## src/rtl/tenthirty_round_ctrl_if.sv

```systemverilog
// Button, deck handshake and display-facing signals of the ten-point-half round controller.
// The master side drives buttons and cards; the slave side is the controller.
interface tenthirty_round_ctrl_if;
  logic       btn_m_pulse;
  logic       btn_r_pulse;
  logic       deal_req;
  logic       card_vld;
  logic [3:0] card_code;
  logic [2:0] state;
  logic [5:0] player_total;
  logic [5:0] dealer_total;
  logic [2:0] pick_times;
  logic       card_wr;
  logic [2:0] round;
  logic       winner;
  logic [2:0] player_wins;
  logic [2:0] dealer_wins;

  modport master (
    output btn_m_pulse, btn_r_pulse, card_vld, card_code,
    input  deal_req, state, player_total, dealer_total, pick_times, card_wr,
           round, winner, player_wins, dealer_wins
  );

  modport slave (
    input  btn_m_pulse, btn_r_pulse, card_vld, card_code,
    output deal_req, state, player_total, dealer_total, pick_times, card_wr,
           round, winner, player_wins, dealer_wins
  );
endinterface

```

## src/rtl/tenthirty_round_ctrl.sv

```systemverilog
// Round sequencer for ten-point-half: player/dealer turns, card requests, compare, win counting.
// Totals are kept in half-point units; every output is driven straight from a register.
module tenthirty_round_ctrl #(
  parameter int ROUND_MAX  = 4,
  parameter int MAX_CARDS  = 5,
  parameter int BUST_LIMIT = 21
) (
  input  logic                 clk,
  input  logic                 rst,
  tenthirty_round_ctrl_if.slave bus
);

  typedef enum logic [2:0] {
    ST_PLAYER    = 3'd0,
    ST_P_DRAW    = 3'd1,
    ST_DEALER    = 3'd2,
    ST_D_DRAW    = 3'd3,
    ST_COMPARE   = 3'd4,
    ST_RESULT    = 3'd5,
    ST_GAME_OVER = 3'd6
  } state_t;

  localparam logic [5:0] BUST_C  = 6'(BUST_LIMIT);
  localparam logic [2:0] MAX_C   = 3'(MAX_CARDS);
  localparam logic [2:0] ROUND_C = 3'(ROUND_MAX);

  state_t     state_r, state_s;
  logic [5:0] player_total_r, player_total_s;
  logic [5:0] dealer_total_r, dealer_total_s;
  logic [2:0] pick_times_r, pick_times_s;
  logic [2:0] round_r, round_s;
  logic [2:0] player_wins_r, player_wins_s;
  logic [2:0] dealer_wins_r, dealer_wins_s;
  logic       winner_r, winner_s;
  logic       deal_req_r, deal_req_s;
  logic       card_wr_r, card_wr_s;
  logic [5:0] card_w_s;
  logic       p_win_s;

  function automatic logic [5:0] card_weight(input logic [3:0] code);
    if ((code >= 4'd1) && (code <= 4'd10)) begin
      return {1'b0, code, 1'b0};
    end else begin
      return 6'd1;
    end
  endfunction

  function automatic logic [5:0] sat_add(input logic [5:0] a, input logic [5:0] b);
    logic [6:0] sum;
    sum = {1'b0, a} + {1'b0, b};
    if (sum[6]) begin
      return 6'd63;
    end else begin
      return sum[5:0];
    end
  endfunction

  function automatic logic [2:0] sat_inc(input logic [2:0] v);
    if (v == 3'd7) begin
      return v;
    end else begin
      return v + 3'd1;
    end
  endfunction

  // State and datapath registers; reset drops any outstanding card request at once.
  always_ff @(posedge clk or posedge rst) begin
    if (rst) begin
      state_r        <= ST_PLAYER;
      player_total_r <= 6'd0;
      dealer_total_r <= 6'd0;
      pick_times_r   <= 3'd0;
      round_r        <= 3'd1;
      player_wins_r  <= 3'd0;
      dealer_wins_r  <= 3'd0;
      winner_r       <= 1'b0;
      deal_req_r     <= 1'b0;
      card_wr_r      <= 1'b0;
    end else begin
      state_r        <= state_s;
      player_total_r <= player_total_s;
      dealer_total_r <= dealer_total_s;
      pick_times_r   <= pick_times_s;
      round_r        <= round_s;
      player_wins_r  <= player_wins_s;
      dealer_wins_r  <= dealer_wins_s;
      winner_r       <= winner_s;
      deal_req_r     <= deal_req_s;
      card_wr_r      <= card_wr_s;
    end
  end

  // Next-state and next-datapath logic for the game FSM.
  always_comb begin
    state_s        = state_r;
    player_total_s = player_total_r;
    dealer_total_s = dealer_total_r;
    pick_times_s   = pick_times_r;
    round_s        = round_r;
    player_wins_s  = player_wins_r;
    dealer_wins_s  = dealer_wins_r;
    winner_s       = winner_r;
    deal_req_s     = deal_req_r;
    card_wr_s      = 1'b0;
    card_w_s       = card_weight(bus.card_code);
    p_win_s        = (player_total_r <= BUST_C) &&
                     ((dealer_total_r > BUST_C) || (player_total_r > dealer_total_r));

    // A draw state spends one cycle waiting with deal_req high, then one cycle deciding.
    case (state_r)
      ST_PLAYER: begin
        if (bus.btn_r_pulse) begin
          state_s      = ST_DEALER;
          pick_times_s = 3'd0;
        end else if (bus.btn_m_pulse) begin
          state_s    = ST_P_DRAW;
          deal_req_s = 1'b1;
        end else begin
          state_s = ST_PLAYER;
        end
      end
      ST_P_DRAW: begin
        if (deal_req_r) begin
          if (bus.card_vld) begin
            player_total_s = sat_add(player_total_r, card_w_s);
            pick_times_s   = pick_times_r + 3'd1;
            card_wr_s      = 1'b1;
            deal_req_s     = 1'b0;
          end else begin
            deal_req_s = 1'b1;
          end
        end else if ((player_total_r > BUST_C) || (pick_times_r == MAX_C)) begin
          state_s      = ST_DEALER;
          pick_times_s = 3'd0;
        end else begin
          state_s = ST_PLAYER;
        end
      end
      ST_DEALER: begin
        if (bus.btn_r_pulse) begin
          state_s = ST_COMPARE;
        end else if (bus.btn_m_pulse) begin
          state_s    = ST_D_DRAW;
          deal_req_s = 1'b1;
        end else begin
          state_s = ST_DEALER;
        end
      end
      ST_D_DRAW: begin
        if (deal_req_r) begin
          if (bus.card_vld) begin
            dealer_total_s = sat_add(dealer_total_r, card_w_s);
            pick_times_s   = pick_times_r + 3'd1;
            card_wr_s      = 1'b1;
            deal_req_s     = 1'b0;
          end else begin
            deal_req_s = 1'b1;
          end
        end else if ((dealer_total_r > BUST_C) || (pick_times_r == MAX_C)) begin
          state_s = ST_COMPARE;
        end else begin
          state_s = ST_DEALER;
        end
      end
      ST_COMPARE: begin
        winner_s = ~p_win_s;
        if (p_win_s) begin
          player_wins_s = sat_inc(player_wins_r);
        end else begin
          dealer_wins_s = sat_inc(dealer_wins_r);
        end
        state_s = ST_RESULT;
      end
      ST_RESULT: begin
        if (bus.btn_r_pulse) begin
          if (round_r < ROUND_C) begin
            round_s        = round_r + 3'd1;
            player_total_s = 6'd0;
            dealer_total_s = 6'd0;
            pick_times_s   = 3'd0;
            winner_s       = 1'b0;
            state_s        = ST_PLAYER;
          end else begin
            state_s = ST_GAME_OVER;
          end
        end else begin
          state_s = ST_RESULT;
        end
      end
      ST_GAME_OVER: begin
        state_s = ST_GAME_OVER;
      end
      default: begin
        state_s    = ST_PLAYER;
        deal_req_s = 1'b0;
      end
    endcase
  end

  assign bus.state        = state_r;
  assign bus.player_total = player_total_r;
  assign bus.dealer_total = dealer_total_r;
  assign bus.pick_times   = pick_times_r;
  assign bus.round        = round_r;
  assign bus.winner       = winner_r;
  assign bus.player_wins  = player_wins_r;
  assign bus.dealer_wins  = dealer_wins_r;
  assign bus.deal_req     = deal_req_r;
  assign bus.card_wr      = card_wr_r;

endmodule

```

## src/flat_wrapper.sv

```systemverilog
// flat-port wrapper written by rule: the top's interface ports become plain ports
module tenthirty_round_ctrl_flat 
#(
  parameter int ROUND_MAX  = 4,
  parameter int MAX_CARDS  = 5,
  parameter int BUST_LIMIT = 21
)
  (clk, rst, bus_btn_m_pulse, bus_btn_r_pulse, bus_card_vld, bus_card_code, bus_deal_req, bus_state, bus_player_total, bus_dealer_total, bus_pick_times, bus_card_wr, bus_round, bus_winner, bus_player_wins, bus_dealer_wins);
  tenthirty_round_ctrl_if bus_i ();
  input  logic clk;
  input  logic rst;
  input wire logic [$bits(bus_i.btn_m_pulse)-1:0] bus_btn_m_pulse;
  input wire logic [$bits(bus_i.btn_r_pulse)-1:0] bus_btn_r_pulse;
  input wire logic [$bits(bus_i.card_vld)-1:0] bus_card_vld;
  input wire logic [$bits(bus_i.card_code)-1:0] bus_card_code;
  output wire logic [$bits(bus_i.deal_req)-1:0] bus_deal_req;
  output wire logic [$bits(bus_i.state)-1:0] bus_state;
  output wire logic [$bits(bus_i.player_total)-1:0] bus_player_total;
  output wire logic [$bits(bus_i.dealer_total)-1:0] bus_dealer_total;
  output wire logic [$bits(bus_i.pick_times)-1:0] bus_pick_times;
  output wire logic [$bits(bus_i.card_wr)-1:0] bus_card_wr;
  output wire logic [$bits(bus_i.round)-1:0] bus_round;
  output wire logic [$bits(bus_i.winner)-1:0] bus_winner;
  output wire logic [$bits(bus_i.player_wins)-1:0] bus_player_wins;
  output wire logic [$bits(bus_i.dealer_wins)-1:0] bus_dealer_wins;
  assign bus_i.btn_m_pulse = bus_btn_m_pulse;
  assign bus_i.btn_r_pulse = bus_btn_r_pulse;
  assign bus_i.card_vld = bus_card_vld;
  assign bus_i.card_code = bus_card_code;
  assign bus_deal_req = bus_i.deal_req;
  assign bus_state = bus_i.state;
  assign bus_player_total = bus_i.player_total;
  assign bus_dealer_total = bus_i.dealer_total;
  assign bus_pick_times = bus_i.pick_times;
  assign bus_card_wr = bus_i.card_wr;
  assign bus_round = bus_i.round;
  assign bus_winner = bus_i.winner;
  assign bus_player_wins = bus_i.player_wins;
  assign bus_dealer_wins = bus_i.dealer_wins;
  tenthirty_round_ctrl #(.ROUND_MAX(ROUND_MAX), .MAX_CARDS(MAX_CARDS), .BUST_LIMIT(BUST_LIMIT)) u_core (.clk(clk), .rst(rst), .bus(bus_i));
endmodule
```

## config.mk

```make
export PLATFORM = asap7
export DESIGN_NAME = tenthirty_round_ctrl_flat
export DESIGN_NICKNAME = d
export VERILOG_FILES = /design/src/rtl/tenthirty_round_ctrl_if.sv /design/src/rtl/tenthirty_round_ctrl.sv /design/src/flat_wrapper.sv
export SDC_FILE = /design/constraint.sdc
export NUM_CORES = 1
export LEC_CHECK = 0
export BUFFER_PORTS_ARGS = -buffer_cell BUFx3_ASAP7_75t_R
export CORE_UTILIZATION = 55
export CORNER = TC
export CTS_BUF_LIST = BUFx8_ASAP7_75t_R
export CTS_CLUSTER_DIAMETER = 8
export DETAILED_ROUTE_END_ITERATION = 16
export PLACE_DENSITY = 0.85
export SLEW_MARGIN = 30
export SYNTH_ARGS = -nofsm -noshare
export SYNTH_HDL_FRONTEND = slang
export SYNTH_SLANG_ARGS = --single-unit
export TNS_END_PERCENT = 100
```

## constraint.sdc

```tcl
# times in ps, capacitances in fF
create_clock -name clk -period 345 [get_ports clk]
set_clock_uncertainty 5 [all_clocks]
set_input_delay 34.5 -clock clk [delete_from_list [all_inputs] [get_ports clk]]
set_output_delay 34.5 -clock clk [all_outputs]
set_load 2 [all_outputs]
```

==> impl_metrics.env, run 1 <==
export IMPL_synthArstFlopShare=1.000
export IMPL_setup_viol=0
export IMPL_netlist_top_cells_area="DFFASRHQNx1, OA21x2, AO21x1, INVx1, NAND2x1"
export IMPL_cp_required_ps=382
export IMPL_switching_share=0.2798
export IMPL_synth_comb_area_leader="compound AO/OA/AOI/OAI gates"
export IMPL_critical_path_endpoint_type="register"
export IMPL_setup_tns_final_ps=0
export IMPL_vias_per_cell=6.880
export IMPL_ys_ff_latch=30
export IMPL_area_growth_pct=21.05
export IMPL_avgSynthCellArea_sq_um=0.1234
export IMPL_grt_max_degree=16
export IMPL_ys_top_cells_by_count="INVx1, DFFASRHQNx1, AO21x1"
export IMPL_final_hold_viol_count=0
export IMPL_yosys_most_used_dff="DFFASRHQNx1"
export IMPL_drive_gt1_frac=0.3380
export IMPL_clock_sinks=30
export IMPL_clk_path_buf_depth=2
export IMPL_grtUsageTotal=0.09229
export IMPL_clk_pin_slew_ps=13
export IMPL_yosysSeqAreaShare=0.3232
export IMPL_cp_slowest_cell="DFFASRHQNx1"
export IMPL_clkPwrFrac=0.491
export IMPL_start_util=0.5660
export IMPL_fin_nets=368
export IMPL_arrival_ps=351
export IMPL_drt_iter0_drc=68
export IMPL_overflow=0
export IMPL_syn_cell_area_sq_um=35.18
export IMPL_drtAntennaViolNets=0
export IMPL_grt_pass1_wl_mm=1.193
export IMPL_power_density_nw_per_um2=4641
export IMPL_slew_headroom=0.5976
export IMPL_max_freq_mhz=3185
export IMPL_synth_top_area_cell="DFFASRHQNx1"
export IMPL_numPortBuffers=38
export IMPL_clock_root_buffer="BUFx8"
export IMPL_path_cells="INVx1, OA211x2, AO21x1, AO32x1, AO221x1, AO21x1, AO32x1"
export IMPL_stdcell_count=416
export IMPL_drv_cap=0
export IMPL_routedLengthm2_microns=259
export IMPL_ff2ff_path_depth=7
export IMPL_first_pass_iters=3
export IMPL_reg2reg_slack_ps=31
export IMPL_start_kind="register"
export IMPL_postCtsSetupBuffers=0
export IMPL_reg2reg_to="u_core.bus.dealer_total[0]"
export IMPL_yosys_warnings=1
export IMPL_ctsResizeCount=0
export IMPL_wl_m3_microns=362
export IMPL_wire_per_inst_microns=1.731
export IMPL_power_frac_comb=0.157
export IMPL_rows=29
export IMPL_switching_power_mw=0.05530
export IMPL_clk_latency_ps=47
export IMPL_finalMaxSlewViolations=0
export IMPL_vias=2862
export IMPL_die_area_sq_um=99.94
export IMPL_internal_power_mw=0.1423
export IMPL_criticalPathCategory="reg2reg"
export IMPL_routed_wl_microns=720
export IMPL_hold_class="in2async"
export IMPL_fin_crit_sh=0.9100
export IMPL_place_area_sq_um=41.44
export IMPL_dpl_hpwl_microns=577.1
export IMPL_io_pins=39
export IMPL_ir_drop_mv=1.914
export IMPL_fp_dieW_microns=9.997
export IMPL_synth_top_area_frac=0.3232
export IMPL_cpPeakStageDelay_ps=59
export IMPL_tightest_slew_ps=128.8
export IMPL_gp_congestion=0.5402
export IMPL_cts_tree="done"
export IMPL_synth_compound_area_share=0.3104
export IMPL_leakagePower_nw=39.90
export IMPL_fin_area_sq_um=42.59
export IMPL_fin_hold_ws_ps=9.582
export IMPL_cts_htree_levels=2
export IMPL_n_antenna_cell=0
export IMPL_netlist_instances=285
export IMPL_synth_xor_area_frac=0.02279
export IMPL_core_area_sq_um=62.15
export IMPL_die_h_microns=9.997
export IMPL_yosysMostFrequentCell="INVx1"
export IMPL_numCtsBuffers=5
export IMPL_grt_pass1_vias=2656
export IMPL_rsz0062_at_grt="false"
export IMPL_cp_max_fo=5
export IMPL_wl_m4_microns=78
export IMPL_hold_buffers=0
export IMPL_status="completed"
export IMPL_r2r_start="u_core.bus.dealer_total[2]"
export IMPL_placed_cells=408
export IMPL_drc=0
export IMPL_synthSimpleGateAreaFrac=0.2329
export IMPL_synth_cell_types=37
export IMPL_period_needed_ps=314.0
export IMPL_synth_fa_ha_area_frac=0.01906
export IMPL_seq_power_share=0.352
-- worst max-delay path: cells and delay by family (launching register included) --
| family | cells | cell delay (ps) |
|---|---|---|
| flip-flops | 1 | 59 |
| buffers and inverters | 1 | 29 |
| AO/OA/AOI/OAI | 6 | 215 |
-- through the flow --
step	worst slack (ps)	utilization	total power, mW
after floorplan	14.29	-	0.09581
after global placement	21.84	0.6667	0.1014
after detailed placement	17.12	0.6667	0.1018
after CTS	33.84	0.6852	0.1979
after global routing	24.18	0.6852	0.2037
final	31.05	0.6852	0.1977
-- kinds of logic after synthesis --
group	Yosys count
xor gates and xnor gates	5
buffers and inverters	60
adders and majority gates	4
DFF	30
AOI/OAI and AO/OA	97
and+or+nand+nor	88
other	1
-- cell usage in the layout (no fill, tap or decap), types with 5 or more instances in the layout --
cell type    instances
DFFASRHQNx1         30
AND4x1               8
OA21x2              26
NAND2x1             19
OAI21x1             12
INVx1               45
BUFx8                6
NOR2x1              11
AOI21x1              5
TIEHIx1             30
OA211x2              5
AO21x1              28
BUFx3               52
AND2x2              13
AND3x1              10
OR3x1               16
-- worst max path at each step --
stage,start,end,slack (ps),depth (start not counted)
3_3_place_gp,bus_card_code[2],u_core.bus.dealer_total[4],22,8
5_1_grt,u_core.bus.dealer_total[2],u_core.bus.dealer_total[0],24,7
3_5_place_dp,bus_card_code[2],u_core.bus.dealer_total[4],17,8
4_1_cts,u_core.bus.dealer_total[2],u_core.bus.dealer_total[0],34,7
6_report,u_core.bus.dealer_total[2],u_core.bus.dealer_total[0],31,7
2_1_floorplan,u_core.bus.dealer_total[2],u_core.bus.dealer_total[4],14,8
-- layer usage --
metal | vias up | track usage | part of all wire
M1 | 1097 | - | -
M2 | 1554 | 0.2089 | 0.36
M3 | 179 | 0.1848 | 0.50
M4 | 32 | 0.02876 | 0.11
M5 | 0 | 0.02571 | 0.026
M6 | 0 | 0 | 0
M7 | - | 0 | 0
-- final cells by class --
type	count	area (sq um)
Clock inverter	2	0.1021
Clock buffer	6	1.050
Tap cell	58	1.691
Fill cell	352	19.57
Tie cell	30	1.312
Timing Repair Buffer	52	4.549
Sequential cell	30	11.37
Inverter	44	1.925
Multi-Input combinational cell	194	20.59
-- power by group through the flow --
stage	logic, mW	clock network [mW]	registers (mW)
after floorplan	0.0246	0	0.0712
after global placement	0.0302	0	0.0712
after detailed placement	0.0306	0	0.0712
after CTS	0.0306	0.0977	0.0696
after global routing	0.0325	0.102	0.0695
final	0.0310	0.0970	0.0696
-- state kept, by name, summed over array words and instances (netlist names), 3 cells and up --
name                     count
u_core.bus.state             3
u_core.bus.dealer_wins       3
u_core.bus.round             3
u_core.bus.player_wins       3
u_core.bus.dealer_total      6
u_core.bus.pick_times        3
u_core.bus.player_total      6
Note: power is estimated with default switching activity, not from simulation.
==> run 2: changes to the inputs <==
==> constraint.sdc (replaced) <==
# times in ps, capacitances in fF
create_clock -name clk -period 300 [get_ports clk]
set_clock_uncertainty 5 [all_clocks]
set_input_delay 30 -clock clk [delete_from_list [all_inputs] [get_ports clk]]
set_output_delay 30 -clock clk [all_outputs]
set_load 2 [all_outputs]
==> impl_metrics.env, run 2 (synthesis gave the netlist of run 1 again) <==
export IMPL_setup_tns_final_ps=-3.486
export IMPL_ir_drop_mv=2.102
export IMPL_die_area_sq_um=99.94
export IMPL_numCtsBuffers=5
export IMPL_fin_crit_sh=1.008
export IMPL_layout_setup_ws_ps=-2.484
export IMPL_die_h_microns=9.997
export IMPL_core_area_sq_um=62.15
export IMPL_grt_pass1_vias=2774
export IMPL_fill_cells=329
export IMPL_numPortBuffers=38
export IMPL_tightest_slew_ps=161.1
export IMPL_fp_dieW_microns=9.997
export IMPL_drv_cap=0
export IMPL_cp_max_fo=6
export IMPL_path_cells="BUFx3, OR3x1, OAI21x1, OA21x2, OA21x2, OA21x2, OR5x1, AND4x2"
export IMPL_gp_congestion=0.5339
export IMPL_finalPower_mw=0.2314
export IMPL_routed_wl_microns=746
export IMPL_cp_slowest_cell="DFFASRHQNx1"
export IMPL_finalMaxSlewViolations=0
export IMPL_routedLengthm2_microns=258
export IMPL_grtUsageTotal=0.09419
export IMPL_dpl_hpwl_microns=600.8
export IMPL_fin_nets=405
export IMPL_fin_hold_ws_ps=7.768
export IMPL_hold_class="in2reg"
export IMPL_grt_pass1_wl_mm=1.239
export IMPL_fin_area_sq_um=46.10
export IMPL_mostFrequentLayoutCells="BUFx3, INVx1, DFFASRHQNx1, TIEHIx1, AO21x1"
export IMPL_drc=0
export IMPL_start_util=0.5660
export IMPL_drtAntennaViolNets=0
export IMPL_clk_latency_ps=47
export IMPL_period_needed_ps=302.5
export IMPL_vias=3047
export IMPL_criticalPathCategory="reg2reg"
export IMPL_wl_m4_microns=88
export IMPL_cp_common_cell="OA21x2"
export IMPL_clock_sinks=30
export IMPL_critical_path_endpoint_type="register"
export IMPL_drt_iter0_drc=83
export IMPL_leakagePower_nw=46.93
export IMPL_area_growth_pct=31.04
export IMPL_slew_headroom=0.4964
export IMPL_power_density_nw_per_um2=5019
export IMPL_max_freq_mhz=3306
export IMPL_grt_max_degree=19
export IMPL_start_kind="register"
export IMPL_violations="setup timing"
export IMPL_cp_required_ps=326
export IMPL_mostFrequentLayoutCell="BUFx3"
export IMPL_rows=29
export IMPL_hold_buffers=0
export IMPL_arrival_ps=328
export IMPL_first_pass_iters=4
export IMPL_wl_m3_microns=376
export IMPL_setup_viol=2
export IMPL_overflow=0
export IMPL_cts_tree="done"
export IMPL_clock_root_buffer="BUFx8"
export IMPL_wire_per_inst_microns=1.647
export IMPL_placed_cells=440
export IMPL_drive_gt1_frac=0.4127
export IMPL_cts_htree_levels=2
export IMPL_clk_pin_slew_ps=16
export IMPL_status="finished, violations left"
export IMPL_vias_per_cell=6.726
export IMPL_clk_path_buf_depth=2
export IMPL_rsz0062_at_grt="true"
export IMPL_place_area_sq_um=44.54
export IMPL_io_pins=39
export IMPL_final_hold_viol_count=0
export IMPL_cpPeakStageDelay_ps=73
export IMPL_stdcell_count=453
export IMPL_n_antenna_cell=0
==> run 2: power breakdown <==
| group | internal (mW) | leakage, nW | switching (mW) |
|---|---|---|---|
| Combinational | 0.0186 | 40.4 | 0.0217 |
| Clock | 0.0612 | 1.48 | 0.0500 |
| Sequential | 0.0799 | 5.08 | 0 |
| Total | 0.160 | 46.9 | 0.0717 |
==> run 2: critical path: cells and delay by family (launching register included) <==
family	cells	cell delay [ps]
AO/OA/AOI/OAI	4	86
flip-flops	1	73
AND/OR/NAND/NOR	3	87
buffers and inverters	1	33
==> run 2: stage by stage <==
stage,setup WS [ps],utilization
final,-2.484,0.7417
after global routing,-8.422,0.7417
after CTS,-0.2128,0.7389
after detailed placement,-13.68,0.7166
after global placement,-9.071,0.7166
after floorplan,-5.787,-
==> run 2: worst paths after layout <==
check                                           startpoint                         end  slack (ps)  depth (start not counted)
max in group asynchronous                              rst         u_core.bus.state[0]         192                          3
min in group asynchronous                              rst  u_core.bus.player_total[1]          11                          2
worst max-delay path            u_core.bus.dealer_total[2]  u_core.bus.dealer_total[4]          -2                          8
worst max register to register  u_core.bus.dealer_total[2]  u_core.bus.dealer_total[4]          -2                          8
worst min-delay path                       bus_btn_r_pulse         u_core.bus.state[0]           8                          3
worst min register to register         u_core.bus.round[1]         u_core.bus.round[2]          52                          1
==> run 2: layer usage <==
metal	part of all wire	global-route usage
M6	0	0
M2	0.35	0.2199
M5	0.028	0.02356
M7	0	0
M4	0.12	0.02260
M3	0.50	0.1898
==> run 2: final cells by class <==
type	instances	area, sq um	area share
Multi-Input combinational cell	194	20.59	0.4466
Sequential cell	30	11.37	0.2467
Timing Repair Buffer	89	8.019	0.1739
Inverter	44	1.997	0.04333
Tap cell	58	1.691	0.03669
Tie cell	30	1.312	0.02846
Clock buffer	5	0.8748	0.01898
Clock inverter	3	0.2479	0.005376
==> run 2: what timing repair did <==
action,in CTS,in global routing
resized for setup,0,0
setup buffers,3,2
setup endpoints to repair,3,6
pin swaps,1,7
==> run 3: changes to the inputs <==
--- a/config.mk
+++ b/config.mk
@@ -6,12 +6,14 @@
 export NUM_CORES = 1
 export LEC_CHECK = 0
 export BUFFER_PORTS_ARGS = -buffer_cell BUFx3_ASAP7_75t_R
+export CORE_MARGIN = 1
 export CORE_UTILIZATION = 55
 export CORNER = TC
 export CTS_BUF_LIST = BUFx8_ASAP7_75t_R
 export CTS_CLUSTER_DIAMETER = 8
 export DETAILED_ROUTE_END_ITERATION = 16
 export PLACE_DENSITY = 0.85
+export SETUP_SLACK_MARGIN = 30.0
 export SLEW_MARGIN = 30
 export SYNTH_ARGS = -nofsm -noshare
 export SYNTH_HDL_FRONTEND = slang
==> impl_metrics.env, run 3 (synthesis gave the netlist of run 1 again) <==
export IMPL_status="finished, violations left"
export IMPL_violations="setup timing"
export IMPL_drc=0
export IMPL_hold_class="in2reg"
export IMPL_io_pins=39
export IMPL_hold_depth=3
export IMPL_grt_pass1_wl_mm=1.256
export IMPL_die_area_sq_um=99.94
export IMPL_drt_iter0_drc=117
export IMPL_fin_crit_sh=1.035
export IMPL_cts_tree="done"
export IMPL_internal_power_mw=0.1678
export IMPL_rows=29
export IMPL_arrival_ps=335
export IMPL_routedLengthm2_microns=274
export IMPL_grt_pass1_vias=2772
export IMPL_mostFrequentLayoutCells="BUFx3, INVx1, DFFASRHQNx1, TIEHIx1, AO21x1"
export IMPL_numCtsBuffers=5
export IMPL_gp_congestion=0.5561
export IMPL_cpPeakStageDelay_ps=83
export IMPL_leakagePower_nw=46.59
export IMPL_drtAntennaViolNets=0
export IMPL_cts_htree_levels=2
export IMPL_finalMaxSlewViolations=0
export IMPL_clk_latency_ps=46
export IMPL_cp_required_ps=325
export IMPL_seq_power_share=0.344
export IMPL_clkPwrFrac=0.481
export IMPL_first_pass_iters=4
export IMPL_ff2ff_path_depth=8
export IMPL_numPortBuffers=38
export IMPL_final_hold_viol_count=0
export IMPL_seqCellArea_sq_um=11.37
export IMPL_criticalPathCategory="reg2reg"
export IMPL_wl_m4_microns=84
export IMPL_overflow=0
export IMPL_power_frac_comb=0.176
export IMPL_multi_input_area_sq_um=20.66
export IMPL_grt_max_degree=19
export IMPL_drive_gt1_frac=0.4113
export IMPL_cp_slowest_cell="DFFASRHQNx1"
export IMPL_die_h_microns=9.997
export IMPL_clk_pin_slew_ps=14
export IMPL_max_freq_mhz=3221
export IMPL_switching_power_mw=0.06490
export IMPL_clock_root_buffer="BUFx8"
export IMPL_mostFrequentLayoutCell="BUFx3"
export IMPL_fill_cells=316
export IMPL_switching_share=0.2788
export IMPL_grtUsageTotal=0.09641
export IMPL_rsz0062_at_grt="true"
export IMPL_slew_headroom=0.5242
export IMPL_highest_layer="M5"
export IMPL_clock_sinks=30
export IMPL_n_antenna_cell=0
export IMPL_path_cells="BUFx6f, NOR2x1, AND2x2, OA31x2, OA21x2, OA21x2, OR5x1, AND4x2"
export IMPL_critical_path_endpoint_type="register"
export IMPL_setup_viol=5
export IMPL_start_util=0.5660
export IMPL_finalPower_mw=0.2328
export IMPL_wl_m3_microns=383
export IMPL_power_density_nw_per_um2=5075
export IMPL_vias_per_cell=6.749
export IMPL_layout_setup_ws_ps=-10.43
export IMPL_vias=3017
export IMPL_wire_per_inst_microns=1.702
export IMPL_dp_slack_ps=-12.74
export IMPL_ir_drop_mv=2.162
export IMPL_clk_path_buf_depth=2
export IMPL_area_growth_pct=30.38
export IMPL_cp_common_cell="OA21x2"
export IMPL_dpl_hpwl_microns=598.2
export IMPL_routed_wl_microns=761
export IMPL_drv_cap=0
export IMPL_fp_dieW_microns=9.997
export IMPL_start_kind="register"
export IMPL_core_area_sq_um=62.15
export IMPL_period_needed_ps=310.4
export IMPL_fin_nets=400
export IMPL_cp_max_fo=5
export IMPL_tightest_slew_ps=152.3
## run 3: cell count changes in the layout (fill, tap and decap cells not counted), sizes merged
cell,delta
BUF,-4
INV,-2
## run 3: critical path, delay by kind of cell, from the launching register on
| family | cells | cell delay, ps |
|---|---|---|
| buffers and inverters | 1 | 32 |
| DFF | 1 | 83 |
| and+or+nand+nor | 4 | 92 |
| AOI/OAI and AO/OA | 3 | 82 |
## run 3: final cells by class
type / count / share of cell area
multi-input cells: 194 / 0.4504
flip-flops and latches: 30 / 0.2479
repair buffers: 84 / 0.1666
inverters: 44 / 0.04514
well taps: 58 / 0.03687
tie cells: 30 / 0.02861
clock buffers: 6 / 0.02289
clock inverters: 1 / 0.001589
## run 3: power groups by stage
stage                     clock [mW]  sequential (mW)  combinational (mW)
after global routing           0.117           0.0799              0.0429
after CTS                      0.113           0.0800              0.0405
after detailed placement           0           0.0819              0.0396
after global placement             0           0.0819              0.0391
after floorplan                    0           0.0819              0.0289
final                          0.112           0.0800              0.0409
## run 3: worst paths after layout
kind	to	slack [ps]	from
worst min register to register	u_core.bus.round[2]	52	u_core.bus.round[1]
worst max-delay path	u_core.bus.dealer_total[4]	-10	u_core.bus.dealer_total[2]
max in group asynchronous	u_core.bus.dealer_total[1]	189	rst
worst min-delay path	u_core.bus.state[0]	8	bus_btn_r_pulse
worst max register to register	u_core.bus.dealer_total[4]	-10	u_core.bus.dealer_total[2]
min in group asynchronous	u_core.bus.player_total[2]	10	rst
## run 3: stage by stage
| stage | instances | util | setup TNS [ps] | area [sq um] | hold slack, ps |
|---|---|---|---|---|---|
| 5_1_grt | 447 | 0.7380 | -55.60 | 45.87 | 7.221 |
| 4_1_cts | 446 | 0.7366 | -13.83 | 45.78 | 7.233 |
| 6_report | 447 | 0.7380 | -26.48 | 45.87 | 7.918 |
| 3_5_place_dp | 431 | 0.7049 | -51.49 | 43.81 | 52.26 |
| 2_1_floorplan | 314 | - | -11.43 | 37.02 | 37.23 |
| 3_3_place_gp | 431 | 0.7049 | -30.23 | 43.81 | 51.81 |
## run 3: timing repair
item / 4_1_cts / 5_1_grt
resized for setup: 4 / 0
setup endpoints to repair: 23 / 24
setup buffers: 8 / 1
pin swaps: 8 / 12
endpoints found under the hold margin: 0 / 0
hold buffers: 0 / 0
## run 3: layer usage
layer | global-route usage | vias up
M5 | 0.01928 | 0
M2 | 0.2264 | 1603
M7 | 0 | -
M4 | 0.02753 | 28
M3 | 0.1936 | 226
M1 | - | 1160
M6 | 0 | 0
